This design was run with a modified .lib file in place of the original IHP SG13G2 PDK's. Gate delays, capacitances and power were changed (see the excerpt below), so these are not the results of the original IHP SG13G2. The PDK's .lef, .gds and wire RC files are unchanged.

--- config.mk ---
export PLATFORM = ihp-sg13g2
export DESIGN_NAME = fifo_wr_arbiter
export DESIGN_NICKNAME = d
export VERILOG_FILES = /design/src/rtl/fifo_wr_arbiter.sv
export SDC_FILE = /design/constraint.sdc
export NUM_CORES = 1
export LEC_CHECK = 0
export BUFFER_PORTS_ARGS = -buffer_cell sg13g2_buf_2
export CORE_MARGIN = 20
export CORE_UTILIZATION = 40
export DETAILED_ROUTE_END_ITERATION = 8
export LIB_FILES = /design/modified/sg13g2_stdcell_typ_1p20V_25C.lib
export PLACE_DENSITY = 0.83
export SYNTH_ARGS = -nofsm -noshare
export SYNTH_HDL_FRONTEND = slang
export SYNTH_SLANG_ARGS = --single-unit
--- constraint.sdc ---
create_clock -name clk_w -period 1.7 [get_ports clk_w]
set_input_delay 0.255 -clock clk_w [delete_from_list [all_inputs] [get_ports clk_w]]
set_output_delay 0.255 -clock clk_w [all_outputs]
set_load 0.005 [all_outputs]
--- src/rtl/fifo_wr_arbiter.sv ---
// Round-robin write-port arbiter for the shared dual-clock FIFO array, write domain.
// Grants one producer per bounded burst and stalls writes whenever full/almost_full is up.
module fifo_wr_arbiter #(
  parameter int NUM_REQ        = 4,
  parameter int fifo_data_size = 16,
  parameter int MAX_BURST      = 4,
  parameter int CNT_W          = 16
) (
  input  logic                              clk_w,
  input  logic                              rst_w,
  input  logic [NUM_REQ-1:0]                req_valid,
  input  logic [NUM_REQ*fifo_data_size-1:0] req_data,
  output logic [NUM_REQ-1:0]                req_ready,
  input  logic                              full,
  input  logic                              almost_full,
  output logic                              w_en,
  output logic [fifo_data_size-1:0]         data_in,
  output logic [NUM_REQ-1:0]                grant,
  output logic                              busy,
  output logic [CNT_W-1:0]                  wr_count
);

  localparam int PTR_W = (NUM_REQ > 1) ? $clog2(NUM_REQ) : 1;
  localparam int BC_W  = (MAX_BURST > 1) ? $clog2(MAX_BURST) : 1;
  localparam logic [PTR_W:0]   NREQ_EXT  = (PTR_W+1)'(NUM_REQ);
  localparam logic [PTR_W-1:0] LAST_IDX  = PTR_W'(NUM_REQ - 1);
  localparam logic [BC_W-1:0]  LAST_BEAT = BC_W'(MAX_BURST - 1);

  localparam logic [0:0] ST_IDLE  = 1'b0;
  localparam logic [0:0] ST_BURST = 1'b1;

  logic [0:0]         r_state;
  logic [NUM_REQ-1:0] r_grant;
  logic [PTR_W-1:0]   r_gidx;
  logic [PTR_W-1:0]   r_rr_ptr;
  logic [BC_W-1:0]    r_burst_cnt;
  logic [CNT_W-1:0]   r_wr_count;

  logic               w_blocked;
  logic               w_in_burst;
  logic               w_sel_valid;
  logic               w_accept;
  logic               w_release;
  logic               w_found;
  logic [PTR_W:0]     w_sum;
  logic [PTR_W-1:0]   w_arb_idx;
  logic [NUM_REQ-1:0] w_arb_grant;
  logic [PTR_W-1:0]   w_next_ptr;

  assign w_blocked   = full | almost_full;
  assign w_in_burst  = (r_state == ST_BURST);
  assign w_sel_valid = |(req_valid & r_grant);
  assign w_accept    = w_in_burst & w_sel_valid & ~w_blocked;
  // A blocked cycle never releases, even if the owner has dropped valid.
  assign w_release   = w_in_burst &
                       ((w_accept & (r_burst_cnt == LAST_BEAT)) |
                        (~w_sel_valid & ~w_blocked));

  assign req_ready = (w_in_burst & ~w_blocked) ? r_grant : '0;
  assign w_en      = w_accept;
  assign data_in   = w_accept ? req_data[r_gidx*fifo_data_size +: fifo_data_size] : '0;
  assign grant     = r_grant;
  assign busy      = w_in_burst;
  assign wr_count  = r_wr_count;

  // Search upward from rr_ptr, wrapping modulo NUM_REQ (not modulo 2^PTR_W).
  always_comb begin
    w_found   = 1'b0;
    w_arb_idx = r_rr_ptr;
    w_sum     = '0;
    for (int unsigned i = 0; i < NUM_REQ; i++) begin
      w_sum = {1'b0, r_rr_ptr} + (PTR_W+1)'(i);
      if (w_sum >= NREQ_EXT) w_sum = w_sum - NREQ_EXT;
      if (!w_found && req_valid[w_sum[PTR_W-1:0]]) begin
        w_found   = 1'b1;
        w_arb_idx = w_sum[PTR_W-1:0];
      end
    end
  end

  assign w_arb_grant = NUM_REQ'(1) << w_arb_idx;
  assign w_next_ptr  = (r_gidx == LAST_IDX) ? '0 : r_gidx + 1'b1;

  always_ff @(posedge clk_w or negedge rst_w) begin
    if (!rst_w) begin
      r_state     <= ST_IDLE;
      r_grant     <= '0;
      r_gidx      <= '0;
      r_rr_ptr    <= '0;
      r_burst_cnt <= '0;
      r_wr_count  <= '0;
    end else begin
      case (r_state)
        ST_IDLE: begin
          if (w_found) begin
            r_state     <= ST_BURST;
            r_grant     <= w_arb_grant;
            r_gidx      <= w_arb_idx;
            r_burst_cnt <= '0;
          end
        end
        default: begin
          if (w_accept) begin
            r_burst_cnt <= r_burst_cnt + 1'b1;
            r_wr_count  <= r_wr_count + 1'b1;
          end
          if (w_release) begin
            r_state  <= ST_IDLE;
            r_grant  <= '0;
            r_rr_ptr <= w_next_ptr;
          end
        end
      endcase
    end
  end

endmodule

--- ihp-sg13g2_excerpts/config.mk ---
# Some lines of ihp-sg13g2/config.mk
# A value set with ?= is a default, which the design's own settings replace.
export DONT_USE_CELLS += \
sg13g2_lgcp_1 \
sg13g2_sighold \
sg13g2_slgcp_1 \
sg13g2_dfrbp_2
export MIN_ROUTING_LAYER    ?= Metal2
export MAX_ROUTING_LAYER    ?= Metal5
--- ihp-sg13g2_excerpts/tech.lef ---
# Some lines of ihp-sg13g2/lef/sg13g2_tech.lef
LAYER Metal1
  TYPE ROUTING ;
  DIRECTION HORIZONTAL ;
  PITCH 0.42 ;
  WIDTH 0.16 ;
END Metal1
LAYER Metal2
  TYPE ROUTING ;
  DIRECTION VERTICAL ;
  PITCH 0.48 ;
  WIDTH 0.20 ;
END Metal2
LAYER Metal3
  TYPE ROUTING ;
  DIRECTION HORIZONTAL ;
  PITCH 0.42 ;
  WIDTH 0.20 ;
END Metal3
LAYER Metal4
  TYPE ROUTING ;
  DIRECTION VERTICAL ;
  PITCH 0.48 ;
  WIDTH 0.20 ;
END Metal4
LAYER Metal5
  TYPE ROUTING ;
  DIRECTION HORIZONTAL ;
  PITCH 0.42 ;
  WIDTH 0.20 ;
END Metal5
# Some lines of ihp-sg13g2/lef/sg13g2_stdcell.lef
SITE CoreSite
  CLASS CORE ;
  SIZE 0.48 BY 3.78 ;
END CoreSite
--- ihp-sg13g2_excerpts/setRC.tcl ---
# Some lines of ihp-sg13g2/setRC.tcl
# kohm/um and pF/um, for estimates until the routed wires are extracted.
set_layer_rc -layer Metal2 -resistance 2.53519E-03 -capacitance 1.69121E-04
set_layer_rc -layer Metal3 -resistance 1.54329E-03 -capacitance 1.82832E-04
set_layer_rc -layer Metal4 -resistance 6.31424E-04 -capacitance 1.66454E-04
set_layer_rc -layer Metal5 -resistance 6.84051E-04 -capacitance 8.57431E-05
set_wire_rc -signal -resistance 2.07259E-03 -capacitance 1.73072E-04
set_wire_rc -clock -resistance 2.48603E-03 -capacitance 1.44812E-04
--- ihp-sg13g2_excerpts/modified/cells.lib ---
/* Modified .lib (not the original IHP SG13G2 values) */
/* Excerpt of the modified library that the flow read. It holds, for a selection of cell families,
   the type with the most total area after synthesis (run 1). It also covers part of the worst setup
   path after synthesis (run 1). Delay tables are given for some arcs of that path, cut to the rows
   and columns near its slews and loads. Of an arc's conditions, only those that set its delay on
   the path are kept. Further tables are examples, with their first few index points only.
   Everything else is left out. */
/* /design/modified/sg13g2_stdcell_typ_1p20V_25C.lib (modified) */
library (sg13g2_stdcell_typ_1p20V_25C) {
  delay_model : table_lookup;
  capacitive_load_unit (1,pf);
  leakage_power_unit : "1pW";
  time_unit : "1ns";
  voltage_unit : "1V";
  nom_voltage : 1.2;
  power_lut_template (POWER_7x7ds1) {
    variable_1 : input_transition_time;
    variable_2 : total_output_net_capacitance;
  }
  lu_table_template (TIMING_DELAY_7x7ds1) {
    variable_1 : input_net_transition;
    variable_2 : total_output_net_capacitance;
  }
  power_lut_template (passive_POWER_7x1ds1) {
    variable_1 : input_transition_time;
  }
  cell (sg13g2_a22oi_1) {
    area : 10.8486;
    cell_leakage_power : 63.8779;
    pin (Y) {
      direction : "output";
      function : "!((A1*A2)+(B1*B2))";
      timing () {
        related_pin : "A1";
        timing_sense : negative_unate;
        timing_type : combinational;
        cell_rise (TIMING_DELAY_7x7ds1) {
          index_1 ("0.0186, 0.0966, 0.174");
          index_2 ("0.001, 0.0234, 0.039");
          values ( \
            "0.091928, 0.315435, 0.46876", \
            "0.139448, 0.372055, 0.526014", \
            "0.167706, 0.419184, 0.57452" \
          );
        }
      }
    }
    pin (A1) {
      direction : "input";
      capacitance : 0.00276221;
    }
    pin (A2) {
      direction : "input";
      capacitance : 0.00275516;
    }
    pin (B1) {
      direction : "input";
      capacitance : 0.0027037;
    }
    pin (B2) {
      direction : "input";
      capacitance : 0.0026837;
    }
  }
  cell (sg13g2_and2_1) {
    area : 9.072;
    cell_leakage_power : 127.977;
    pin (X) {
      direction : "output";
      function : "(A*B)";
      internal_power () {
        related_pin : "B";
        rise_power (POWER_7x7ds1) {
          index_1 ("0.0186, 0.0966, 0.174");
          index_2 ("0.001, 0.0234, 0.039");
          values ( \
            "0.00834359, 0.00877333, 0.00877584", \
            "0.00808036, 0.00846505, 0.00856791", \
            "0.00803241, 0.00835308, 0.00839019" \
          );
        }
      }
    }
    pin (A) {
      direction : "input";
      capacitance : 0.00266969;
    }
    pin (B) {
      direction : "input";
      capacitance : 0.00266293;
    }
  }
  cell (sg13g2_and2_2) {
    area : 10.8864;
    pin (X) {
      direction : "output";
      function : "(A*B)";
      timing () {
        related_pin : "A";
        timing_sense : positive_unate;
        timing_type : combinational;
        cell_rise (TIMING_DELAY_7x7ds1) {
          index_1 ("0.0966, 0.174");
          index_2 ("0.001, 0.0468");
          values ( \
            "0.155159, 0.258214", \
            "0.189252, 0.294801" \
          );
        }
      }
    }
    pin (A) {
      direction : "input";
      capacitance : 0.00266557;
    }
    pin (B) {
      direction : "input";
      capacitance : 0.00268088;
    }
  }
  cell (sg13g2_buf_1) {
    area : 7.2576;
    cell_leakage_power : 50.7458;
    pin (X) {
      direction : "output";
      function : "A";
      timing () {
        related_pin : "A";
        timing_sense : positive_unate;
        timing_type : combinational;
        cell_rise (TIMING_DELAY_7x7ds1) {
          index_1 ("0.0186, 0.0966");
          index_2 ("0.001, 0.0234, 0.039");
          values ( \
            "0.0879706, 0.204108, 0.281237", \
            "0.146865, 0.264134, 0.341389" \
          );
        }
      }
    }
    pin (A) {
      direction : "input";
      capacitance : 0.00201442;
    }
  }
  cell (sg13g2_dfrbpq_1) {
    area : 48.9888;
    cell_leakage_power : 265.468;
    pin (Q) {
      direction : "output";
      function : "IQ";
      timing () {
        related_pin : "CLK";
        timing_sense : non_unate;
        timing_type : rising_edge;
        cell_rise (TIMING_DELAY_7x7ds1) {
          index_1 ("0.0186, 0.0966, 0.174");
          index_2 ("0.001, 0.0234, 0.039");
          values ( \
            "0.278235, 0.39437, 0.471472", \
            "0.345112, 0.46227, 0.539579", \
            "0.390803, 0.507745, 0.585034" \
          );
        }
      }
    }
    pin (CLK) {
      direction : "input";
      capacitance : 0.00326822;
      internal_power () {
        rise_power (passive_POWER_7x1ds1) {
          index_1 ("0.0186, 0.0966");
          values ( \
            "0.0173435, 0.016737" \
          );
        }
      }
    }
    pin (D) {
      direction : "input";
      capacitance : 0.00167515;
    }
    pin (RESET_B) {
      direction : "input";
      capacitance : 0.00600226;
    }
    ff (IQ,IQN) {
      clear : "RESET_B'";
      clocked_on : "CLK";
      next_state : "D";
    }
  }
  cell (sg13g2_inv_1) {
    area : 5.4432;
    cell_leakage_power : 58.593;
    pin (Y) {
      direction : "output";
      function : "!(A)";
      timing () {
        related_pin : "A";
        timing_sense : negative_unate;
        timing_type : combinational;
        cell_rise (TIMING_DELAY_7x7ds1) {
          index_1 ("0.0186, 0.0966");
          index_2 ("0.001, 0.0234, 0.039");
          values ( \
            "0.0205647, 0.0848969, 0.128137", \
            "0.0398334, 0.127379, 0.172342" \
          );
        }
      }
    }
    pin (A) {
      direction : "input";
      capacitance : 0.00341227;
    }
  }
  cell (sg13g2_mux4_1) {
    area : 38.1024;
    cell_leakage_power : 320.833;
    pin (X) {
      direction : "output";
      function : "(A0*(!S0*!S1))+(A1*(S0*!S1))+(A2*(!S0*S1))+(A3*(S0*S1))";
      timing () {
        related_pin : "A0";
        timing_sense : positive_unate;
        timing_type : combinational;
        cell_rise (TIMING_DELAY_7x7ds1) {
          index_1 ("0.0186, 0.0966");
          index_2 ("0.001, 0.0234, 0.039");
          values ( \
            "0.208989, 0.330106, 0.398456", \
            "0.259078, 0.3804, 0.448775" \
          );
        }
      }
      internal_power () {
        related_pin : "S1";
        rise_power (POWER_7x7ds1) {
          index_1 ("0.0186, 0.0966");
          index_2 ("0.001, 0.0234");
          values ( \
            "0.0104854, 0.0109073", \
            "0.0108991, 0.0114101" \
          );
        }
      }
    }
    pin (A0) {
      direction : "input";
      capacitance : 0.00222592;
    }
    pin (A1) {
      direction : "input";
      capacitance : 0.00220779;
    }
    pin (A2) {
      direction : "input";
      capacitance : 0.00222484;
    }
    pin (A3) {
      direction : "input";
      capacitance : 0.00227425;
    }
    pin (S0) {
      direction : "input";
      capacitance : 0.00659902;
    }
    pin (S1) {
      direction : "input";
      capacitance : 0.00401444;
    }
  }
  cell (sg13g2_nand2_1) {
    area : 7.2576;
    cell_leakage_power : 59.3093;
    pin (Y) {
      direction : "output";
      function : "!(A*B)";
    }
    pin (A) {
      direction : "input";
      capacitance : 0.00352083;
    }
    pin (B) {
      direction : "input";
      capacitance : 0.00363331;
    }
  }
  cell (sg13g2_nand4_1) {
    area : 10.8864;
    pin (Y) {
      direction : "output";
      function : "!(A*B*C*D)";
      timing () {
        related_pin : "C";
        timing_sense : negative_unate;
        timing_type : combinational;
        cell_fall (TIMING_DELAY_7x7ds1) {
          index_1 ("0.3294, 0.6408, 1.263");
          index_2 ("0.001, 0.0234");
          values ( \
            "0.241764, 0.583185", \
            "0.299447, 0.712492", \
            "0.374798, 0.914879" \
          );
        }
      }
    }
    pin (A) {
      direction : "input";
      capacitance : 0.00350266;
    }
    pin (B) {
      direction : "input";
      capacitance : 0.00367261;
    }
    pin (C) {
      direction : "input";
      capacitance : 0.00369547;
    }
    pin (D) {
      direction : "input";
      capacitance : 0.00365919;
    }
  }
  cell (sg13g2_nor2_1) {
    area : 7.2576;
    cell_leakage_power : 84.582;
    pin (Y) {
      direction : "output";
      function : "!(A+B)";
    }
    pin (A) {
      direction : "input";
      capacitance : 0.00294946;
    }
    pin (B) {
      direction : "input";
      capacitance : 0.00283149;
    }
  }
  cell (sg13g2_nor3_2) {
    area : 16.3296;
    pin (Y) {
      direction : "output";
      function : "!(A+B+C)";
      timing () {
        related_pin : "C";
        timing_sense : negative_unate;
        timing_type : combinational;
        cell_rise (TIMING_DELAY_7x7ds1) {
          index_1 ("0.174, 0.3294");
          index_2 ("0.001, 0.0468, 0.078");
          values ( \
            "0.108091, 0.404348, 0.58223", \
            "0.133371, 0.480922, 0.664202" \
          );
        }
      }
    }
    pin (A) {
      direction : "input";
      capacitance : 0.0055869;
    }
    pin (B) {
      direction : "input";
      capacitance : 0.00557925;
    }
    pin (C) {
      direction : "input";
      capacitance : 0.00540469;
    }
  }
  cell (sg13g2_o21ai_1) {
    area : 9.072;
    cell_leakage_power : 63.32;
    pin (Y) {
      direction : "output";
      function : "!((A1+A2)*B1)";
      timing () {
        related_pin : "A1";
        timing_sense : negative_unate;
        timing_type : combinational;
        cell_rise (TIMING_DELAY_7x7ds1) {
          index_1 ("0.0186, 0.0966, 0.174");
          index_2 ("0.001, 0.0234");
          values ( \
            "0.0768677, 0.257171", \
            "0.109651, 0.294437", \
            "0.130967, 0.32633" \
          );
        }
      }
    }
    pin (A1) {
      direction : "input";
      capacitance : 0.00300068;
    }
    pin (A2) {
      direction : "input";
      capacitance : 0.00297313;
    }
    pin (B1) {
      direction : "input";
      capacitance : 0.00285657;
    }
  }
  cell (sg13g2_or3_1) {
    area : 12.7008;
    cell_leakage_power : 64.6192;
    pin (X) {
      direction : "output";
      function : "(A+B+C)";
      timing () {
        related_pin : "A";
        timing_sense : positive_unate;
        timing_type : combinational;
        cell_rise (TIMING_DELAY_7x7ds1) {
          index_1 ("0.0186, 0.0966");
          index_2 ("0.001, 0.0234");
          values ( \
            "0.11491, 0.235311", \
            "0.187687, 0.308789" \
          );
        }
      }
    }
    pin (A) {
      direction : "input";
      capacitance : 0.00285365;
    }
    pin (B) {
      direction : "input";
      capacitance : 0.00278039;
    }
    pin (C) {
      direction : "input";
      capacitance : 0.00264339;
    }
  }
  cell (sg13g2_xnor2_1) {
    area : 14.5152;
    cell_leakage_power : 116.86;
    pin (Y) {
      direction : "output";
      function : "!(A^B)";
      timing () {
        related_pin : "B";
        timing_sense : positive_unate;
        timing_type : combinational;
        when : "A";
        cell_fall (TIMING_DELAY_7x7ds1) {
          index_1 ("0.174, 0.3294");
          index_2 ("0.001, 0.0234");
          values ( \
            "0.172152, 0.303004", \
            "0.213286, 0.347779" \
          );
        }
      }
    }
    pin (A) {
      direction : "input";
      capacitance : 0.0062964;
    }
    pin (B) {
      direction : "input";
      capacitance : 0.00569891;
    }
  }
}
(results with the modified .lib)
Use of the excerpt's cells after synthesis (run 1)

Cells by type:

| library cell     | count | area of all instances (sq um) |
|---|---|---|
| dfrbpq_1         | 27    | 1322.7 |
| mux4_1           | 16    | 609.6 |
| and2_1           | 27    | 244.9 |
| xnor2_1          | 13    | 188.7 |
| o21ai_1          | 14    | 127.0 |
| nand2_1          | 14    | 101.6 |
| nand4_1          | 6     | 65.3 |
| nor2_1           | 5     | 36.3 |
| a22oi_1          | 3     | 32.5 |
| inv_1            | 5     | 27.2 |
| buf_1            | 3     | 21.8 |
| nor3_2           | 1     | 16.3 |
| or3_1            | 1     | 12.7 |
| and2_2           | 1     | 10.9 |
| other types (15) | 34    | 382.8 |
| all cells        | 170   | 3200.5 |

Worst setup path after synthesis (run 1), arc by arc

OpenSTA, ideal clock, no wires.

Path type: register to register
Clock arrival at the launching flip-flop: 0.0000 ns

Arc by arc:

| library cell | pins     | edge in and out | slew at the input (ns) | load (pF) | arc delay (ns) |
|---|---|---|---|---|---|
| dfrbpq_1     | CLK to Q | rise to rise    | 0.0000                 | 0.0178    | 0.3490 |
| and2_2       | A to X   | rise to rise    | 0.1450                 | 0.0168    | 0.2126 |
| nand4_1      | D to Y   | rise to fall    | 0.0732                 | 0.0052    | 0.2189 |
| nor3_2       | C to Y   | fall to rise    | 0.1837                 | 0.0399    | 0.3639 |
| nand4_1      | C to Y   | rise to fall    | 0.3739                 | 0.0057    | 0.3234 |
| xnor2_1      | B to Y   | fall to fall    | 0.2152                 | 0.0017    | 0.1871 |

Arrival time: 1.6548 ns
Data required time: 1.4641 ns
Setup slack: -0.1907 ns

(results with the modified .lib)
==> results of run 1 <==
[state kept, by name, indices dropped and copies added, names as in the netlist]
| name | count |
|---|---|
| wr_count | 16 |
| grant | 4 |
| r_burst_cnt | 2 |
| r_gidx | 2 |
| r_rr_ptr | 2 |
| busy | 1 |
[cell usage in the layout (no fill, tap or decap), types with 2 or more instances in the layout]
master	n
a21oi_1	2
a22oi_1	3
and2_1	25
and2_2	3
and3_1	2
buf_1	50
buf_2	120
buf_4	5
buf_8	12
dfrbpq_1	21
dfrbpq_2	6
inv_1	6
mux2_1	3
mux4_1	16
nand2_1	9
nand2_2	5
nand2b_1	5
nand3_1	2
nand4_1	6
nor2_1	4
nor2_2	2
nor2b_1	3
nor3_2	2
o21ai_1	14
xnor2_1	13
xor2_1	5
[worst max-delay path: stages (launching register included)]
cell and delay [ns]:
dfrbpq_1 0.39, a22oi_1 0.19, and2_2 0.19, buf_1 0.17, nor3_2 0.25, buf_2 0.29
buf_8 0.17, nand2b_1 0.12, xnor2_1 0.15
[worst min path at each step]
stage / from / endpoint / cells past startpoint
floorplan: rst_w / busy$_DFF_PN0_ / 0
global placement: wr_count[15]$_DFFE_PN0P_ / wr_count[15]$_DFFE_PN0P_ / 1
detailed placement: wr_count[12]$_DFFE_PN0P_ / wr_count[12]$_DFFE_PN0P_ / 1
CTS: rst_w / wr_count[12]$_DFFE_PN0P_ / 1
global route: rst_w / wr_count[10]$_DFFE_PN0P_ / 1
finish: rst_w / wr_count[12]$_DFFE_PN0P_ / 1
[power by group through the flow]
| stage | Combinational [W] | Sequential [W] | Clock [W] |
|---|---|---|---|
| 2_1_floorplan | 0.000902 | 0.00175 | 0 |
| 3_3_place_gp | 0.00122 | 0.00176 | 0 |
| 3_5_place_dp | 0.00124 | 0.00176 | 0 |
| 4_1_cts | 0.00130 | 0.00172 | 0.000250 |
| 5_1_grt | 0.00143 | 0.00173 | 0.000274 |
| 6_report | 0.00135 | 0.00172 | 0.000241 |
[metal layers]
metal,vias to the layer above,track usage,routed length [um]
Metal5,-,0,0
Metal4,0,0,149
Metal3,39,0.122,3980
Metal2,796,0.187,5260
Metal1,1011,-,-
[cell families (layout without fill, tap and decap cells)]
kind of cell | after synthesis | in the layout | synth area share
AO/OA/AOI/OAI | 21 | 21 | 0.0623
XOR/XNOR | 18 | 18 | 0.0816
buffers and inverters | 12 | 194 | 0.0278
flip-flops | 27 | 27 | 0.413
multiplexers | 19 | 19 | 0.207
AND/OR/NAND/NOR | 73 | 73 | 0.207
[cell type report]
cell class | instances | area, sq um | area share
inverters | 6 | 34.5 | 0.00686
repair buffers | 180 | 1720 | 0.342
flip-flops and latches | 27 | 1330 | 0.266
clock inverters | 1 | 5.44 | 0.00108
multi-input cells | 131 | 1840 | 0.367
clock buffers | 7 | 87.1 | 0.0173
[stage by stage]
step | instances | instance area (sq um) | power [W] | setup WS [ns] | setup TNS (ns)
floorplan | 170 | 3210 | 0.00265 | -0.176 | -0.698
global placement | 325 | 4600 | 0.00297 | -0.220 | -3.08
detailed placement | 325 | 4600 | 0.00300 | -0.218 | -3.91
CTS | 349 | 4910 | 0.00327 | -0.444 | -11.86
global route | 352 | 5020 | 0.00344 | -0.574 | -19.50
finish | 352 | 5020 | 0.00331 | -0.426 | -13.30
[what timing repair did]
| item | 4_1_cts | 5_1_grt |
|---|---|---|
| setup endpoints to repair | 40 | 48 |
| setup buffers | 17 | 5 |
| hold buffers | 0 | 0 |
| pin swaps | 10 | 7 |
| resized for setup | 19 | 14 |
==> flow_metrics.env, run 1 <==
export IMPL_finalHoldViolations=0
export IMPL_post_route_cells_drive_above_1_share=0.452
export IMPL_cp_end_kind="register"
export IMPL_startpoint="grant[1]$_DFFE_PN0P_"
export IMPL_number_of_synthesis_warnings=1
export IMPL_synth_commonest_cells="and2_1 (27), dfrbpq_1 (27), mux4_1 (16)"
export IMPL_drv_max_cap_violation_count=0
export IMPL_yosysTopAreaCell="dfrbpq_1"
export IMPL_gp_congestion=0.655
export IMPL_synth_seq_cells=27
export IMPL_n_tap_cell=0
export IMPL_worst_setup_hold_path_clk_slew_ns=0.09
export IMPL_vias_per_cell=5.24
export IMPL_synth_top_cell_area_share=0.413
export IMPL_timing_hold_worst_class="primary input to asynchronous set/reset pin"
export IMPL_remaining_drc_errors=0
export IMPL_root_buffer="buf_4"
export IMPL_regToRegEndpoint="wr_count[9]$_DFFE_PN0P_"
export IMPL_routed_via_count=1846
export IMPL_synth_cells=170
export IMPL_synth_top_cells_by_area="dfrbpq_1 (41%), mux4_1 (19%), and2_1 (7.7%)"
export IMPL_postSynthAreaPerCell_sq_um=18.8
export IMPL_setup_worst_path_class="register to register"
export IMPL_n_fill_cell=379
export IMPL_share_seq_of_total_power=0.521
export IMPL_clock_skew_ns=0.00802
export IMPL_result_of_the_run="complete, but fails checks"
export IMPL_combinational_power_share=0.406
export IMPL_first_pass_iters=4
export IMPL_iteration_0_drc_count_of_the_detailed_router=97
export IMPL_n_antenna_cell=0
export IMPL_maxClockFrequency_mhz=470
export IMPL_placeableCoreArea_sq_um=7420
export IMPL_clkLatencyLatePin_ns=0.38
export IMPL_hpwl_um=7610
export IMPL_sw_frac_of_total=0.198
export IMPL_port_buffers=113
export IMPL_core_rowCount=22
export IMPL_finalSetupViolations=44
export IMPL_syn2layout_area_growth_pct=56.9
export IMPL_fin_hold_ws_ns=0.335
export IMPL_clk_path_buf_depth=2
export IMPL_ant_nets=0
export IMPL_grt_remaining_overflow=0
export IMPL_synth_cell_types=29
export IMPL_endpoint="wr_count[9]$_DFFE_PN0P_"
export IMPL_cts_sinks=27
export IMPL_reported_leakage_power_nw=119
export IMPL_timing_max_slew_rel_slack=0.810
export IMPL_worst_r2r_cell_count=8
export IMPL_die_area_sq_um=16800
export IMPL_cts_buffers=5
export IMPL_clock_tree_from_tritoncts="done"
export IMPL_fin_nets=423
export IMPL_start_util=0.431
export IMPL_postSynth_topFlopCell="dfrbpq_1"
export IMPL_largest_net_degree_at_the_start_of_global_routing=9
export IMPL_vias_in_the_first_global_route=2025
export IMPL_report_final_slew_viol_count=0
export IMPL_final_period_utilization=1.25
export IMPL_worst_r2r_setup_slack_ns=-0.43
export IMPL_regToRegStartpoint="grant[1]$_DFFE_PN0P_"
export IMPL_initial_antenna_violation_count=0
export IMPL_synth_seq_area_share=0.413
export IMPL_rsz0062_at_grt="yes"
export IMPL_timing_critical_path_from_type="register"
export IMPL_switching_component_of_the_power_w=0.000656
export IMPL_syn_cell_area_sq_um=3200
export IMPL_postRouteWirelength_um=9390
export IMPL_track_usage=0.0754
export IMPL_worst_slew_pin_transition_ns=0.476
export IMPL_worstPathArrival_ns=2.31
export IMPL_share_clk_of_total_power=0.073
export IMPL_dieWidth_um=129
export IMPL_vdd_drop_max_v=0.00974
export IMPL_pin_count=114
export IMPL_clock_tree_htree_level_count=2
export IMPL_finalWorstSetupSlack_ns=-0.426
export IMPL_routed_wire_length_per_instance_um=26.7
export IMPL_fanout_violations=0
export IMPL_grt_pass1_wl_um=13600
export IMPL_worstPathRequired_ns=1.88
export IMPL_die_height_um=129
export IMPL_layout_core_utilization=0.676
export IMPL_layout_min_cycle_time_ns=2.13
export IMPL_cell_internal_pwr_w=0.00265
export IMPL_power_density_cell_area_nw_per_um2=659
export IMPL_synthesis_nets=242
export IMPL_violated_checks="negative setup slack"
export IMPL_critical_path_fanout_max=6
(Power assumes the default switching activity.)
==> inputs of run 2 (changes only) <==
--- a/config.mk
+++ b/config.mk
@@ -10,7 +10,7 @@
 export CORE_UTILIZATION = 40
 export DETAILED_ROUTE_END_ITERATION = 8
 export LIB_FILES = /design/modified/sg13g2_stdcell_typ_1p20V_25C.lib
-export PLACE_DENSITY = 0.83
+export PLACE_DENSITY = 0.8
 export SYNTH_ARGS = -nofsm -noshare
 export SYNTH_HDL_FRONTEND = slang
 export SYNTH_SLANG_ARGS = --single-unit
==> constraint.sdc (replaced) <==
create_clock -name clk_w -period 2.42 [get_ports clk_w]
set_input_delay 0.363 -clock clk_w [delete_from_list [all_inputs] [get_ports clk_w]]
set_output_delay 0.363 -clock clk_w [all_outputs]
set_load 0.005 [all_outputs]
(results with the modified .lib)
==> flow_metrics.env, run 2 (synthesis gave the netlist of run 1 again) <==
export IMPL_fin_hold_ws_ns=0.418
export IMPL_finalInstanceArea_sq_um=4570
export IMPL_initial_antenna_violation_count=0
export IMPL_finalWorstSetupSlack_ns=0.147
export IMPL_clock_skew_ns=0.00256
export IMPL_largest_net_degree_at_the_start_of_global_routing=9
export IMPL_clock_tree_from_tritoncts="done"
export IMPL_path_cells="inv_2, or3_1, nor2_2, buf_1, and2_1, buf_2"
export IMPL_maxClockFrequency_mhz=440
export IMPL_placement_setup_worst_slack_ns=0.241
export IMPL_setup_worst_path_class="register to output pin"
export IMPL_syn2layout_area_growth_pct=42.9
export IMPL_finalSetupViolations=0
export IMPL_startpoint="busy$_DFF_PN0_"
export IMPL_iteration_0_drc_count_of_the_detailed_router=92
export IMPL_fanout_violations=0
export IMPL_drv_max_cap_violation_count=0
export IMPL_clk_path_buf_depth=2
export IMPL_worstPathArrival_ns=1.91
export IMPL_critical_path_fanout_max=7
export IMPL_port_buffers=113
export IMPL_post_dp_cell_area_sq_um=4320
export IMPL_cp_end_kind="output pin"
export IMPL_rsz0062_at_grt="yes"
export IMPL_worst_path_max_delay_cell="dfrbpq_2"
export IMPL_grt_remaining_overflow=0
export IMPL_remaining_drc_errors=0
export IMPL_start_util=0.431
export IMPL_die_height_um=129
export IMPL_finish_cell_count_without_fillers=312
export IMPL_critical_path_max_stage_delay_ns=0.39
export IMPL_worst_r2r_cell_count=6
export IMPL_cts_sinks=27
export IMPL_vdd_drop_max_v=0.00658
export IMPL_pin_count=114
export IMPL_grt_pass1_wl_um=12200
export IMPL_gp_congestion=0.639
export IMPL_track_usage=0.0687
export IMPL_first_pass_iters=4
export IMPL_routed_via_count=1656
export IMPL_dieWidth_um=129
export IMPL_die_area_sq_um=16800
export IMPL_largest_reg_flops=16
export IMPL_endpoint="data_in[13]"
export IMPL_core_rowCount=22
export IMPL_vias_per_cell=5.31
export IMPL_finalHoldViolations=0
export IMPL_worstPathRequired_ns=2.06
export IMPL_hpwl_um=7300
export IMPL_root_buffer="buf_4"
export IMPL_leading_cell_types_in_the_layout_fill_and_taps_excluded="buf_2 (114), and2_1 (26), buf_1 (22)"
export IMPL_clkLatencyLatePin_ns=0.37
export IMPL_worst_r2r_setup_slack_ns=0.30
export IMPL_final_period_utilization=0.939
export IMPL_timing_max_slew_rel_slack=0.817
export IMPL_routed_wire_length_per_instance_um=27.3
export IMPL_placeableCoreArea_sq_um=7420
export IMPL_regToRegEndpoint="wr_count[11]$_DFFE_PN0P_"
export IMPL_reported_leakage_power_nw=136
export IMPL_n_tap_cell=0
export IMPL_regToRegStartpoint="wr_count[0]$_DFFE_PN0P_"
export IMPL_cts_buffers=5
export IMPL_layout_commonest_cell="buf_2"
export IMPL_worst_setup_hold_path_clk_slew_ns=0.09
export IMPL_n_antenna_cell=0
export IMPL_clock_tree_htree_level_count=2
export IMPL_fin_nets=385
export IMPL_ant_nets=0
export IMPL_postRouteWirelength_um=8530
export IMPL_numPlacedInstances=292
export IMPL_layout_min_cycle_time_ns=2.27
export IMPL_power_density_cell_area_nw_per_um2=488
export IMPL_worst_slew_pin_transition_ns=0.459
export IMPL_result_of_the_run="completed"
export IMPL_post_route_cells_drive_above_1_share=0.436
export IMPL_report_final_slew_viol_count=0
export IMPL_cts_hold_buf=0
export IMPL_timing_hold_worst_class="primary input to asynchronous set/reset pin"
export IMPL_vias_in_the_first_global_route=1738
export IMPL_timing_critical_path_from_type="register"
run 2: cell count changes in the layout (fill, tap and decap cells not counted), moves of 5 or more:
| cell | before | now |
|---|---|---|
| nand2_2 | 5 | 0 |
| buf_8 | 12 | 6 |
| buf_2 | 120 | 114 |
| buf_1 | 50 | 22 |
| nand2_1 | 9 | 14 |
run 2: metal layers:
layer / part of all wire / wire length, um / vias to the layer above / global-route usage
Metal1: - / - / 927 / -
Metal2: 0.55 / 4680 / 705 / 0.172
Metal3: 0.44 / 3720 / 24 / 0.110
Metal4: 0.014 / 123 / 0 / 0
Metal5: 0 / 0 / - / 0
run 2: layout make-up:
class | count | area [sq um]
repair buffers | 142 | 1340
fillers | 399 | 2850
clock inverters | 1 | 5.44
flip-flops and latches | 27 | 1330
inverters | 6 | 34.5
multi-input cells | 131 | 1790
clock buffers | 5 | 72.6
run 2: worst min path at each step:
stage | startpoint | to | slack (ns) | cells past startpoint
2_1_floorplan | wr_count[15]$_DFFE_PN0P_ | wr_count[15]$_DFFE_PN0P_ | 0.48 | 1
3_3_place_gp | wr_count[15]$_DFFE_PN0P_ | wr_count[15]$_DFFE_PN0P_ | 0.49 | 1
3_5_place_dp | wr_count[3]$_DFFE_PN0P_ | wr_count[3]$_DFFE_PN0P_ | 0.50 | 1
4_1_cts | rst_w | wr_count[13]$_DFFE_PN0P_ | 0.42 | 1
5_1_grt | rst_w | wr_count[13]$_DFFE_PN0P_ | 0.40 | 1
6_report | rst_w | grant[2]$_DFFE_PN0P_ | 0.42 | 1
run 2: stage by stage:
| step | power (W) | TNS [ns] | utilization |
|---|---|---|---|
| 5_1_grt | 0.00232 | -0.0566 | 0.616 |
| 3_3_place_gp | 0.00203 | 0 | 0.582 |
| 3_5_place_dp | 0.00205 | 0 | 0.582 |
| 2_1_floorplan | 0.00185 | 0 | - |
| 6_report | 0.00223 | 0 | 0.616 |
| 4_1_cts | 0.00220 | 0 | 0.598 |
run 2: timing repair:
| item | 4_1_cts | 5_1_grt |
|---|---|---|
| gates resized for setup | 5 | 9 |
| endpoints found under the hold margin | 0 | 0 |
| setup buffers | 2 | 12 |
| pin swaps | 1 | 2 |
| setup endpoints to repair | 14 | 16 |
run 2: critical path, delay by kind of cell (launching register included):
kind                   cells  cell delay (ns)
and+or+nand+nor            3             0.70
DFF                        1             0.39
buffers and inverters      3             0.44
run 2: where the power goes:
| group | internal, W | switching [W] |
|---|---|---|
| Sequential | 0.00116 | 0.0000735 |
| Clock | 0.0000626 | 0.0000913 |
| Combinational | 0.000584 | 0.000261 |
| Total | 0.00181 | 0.000425 |
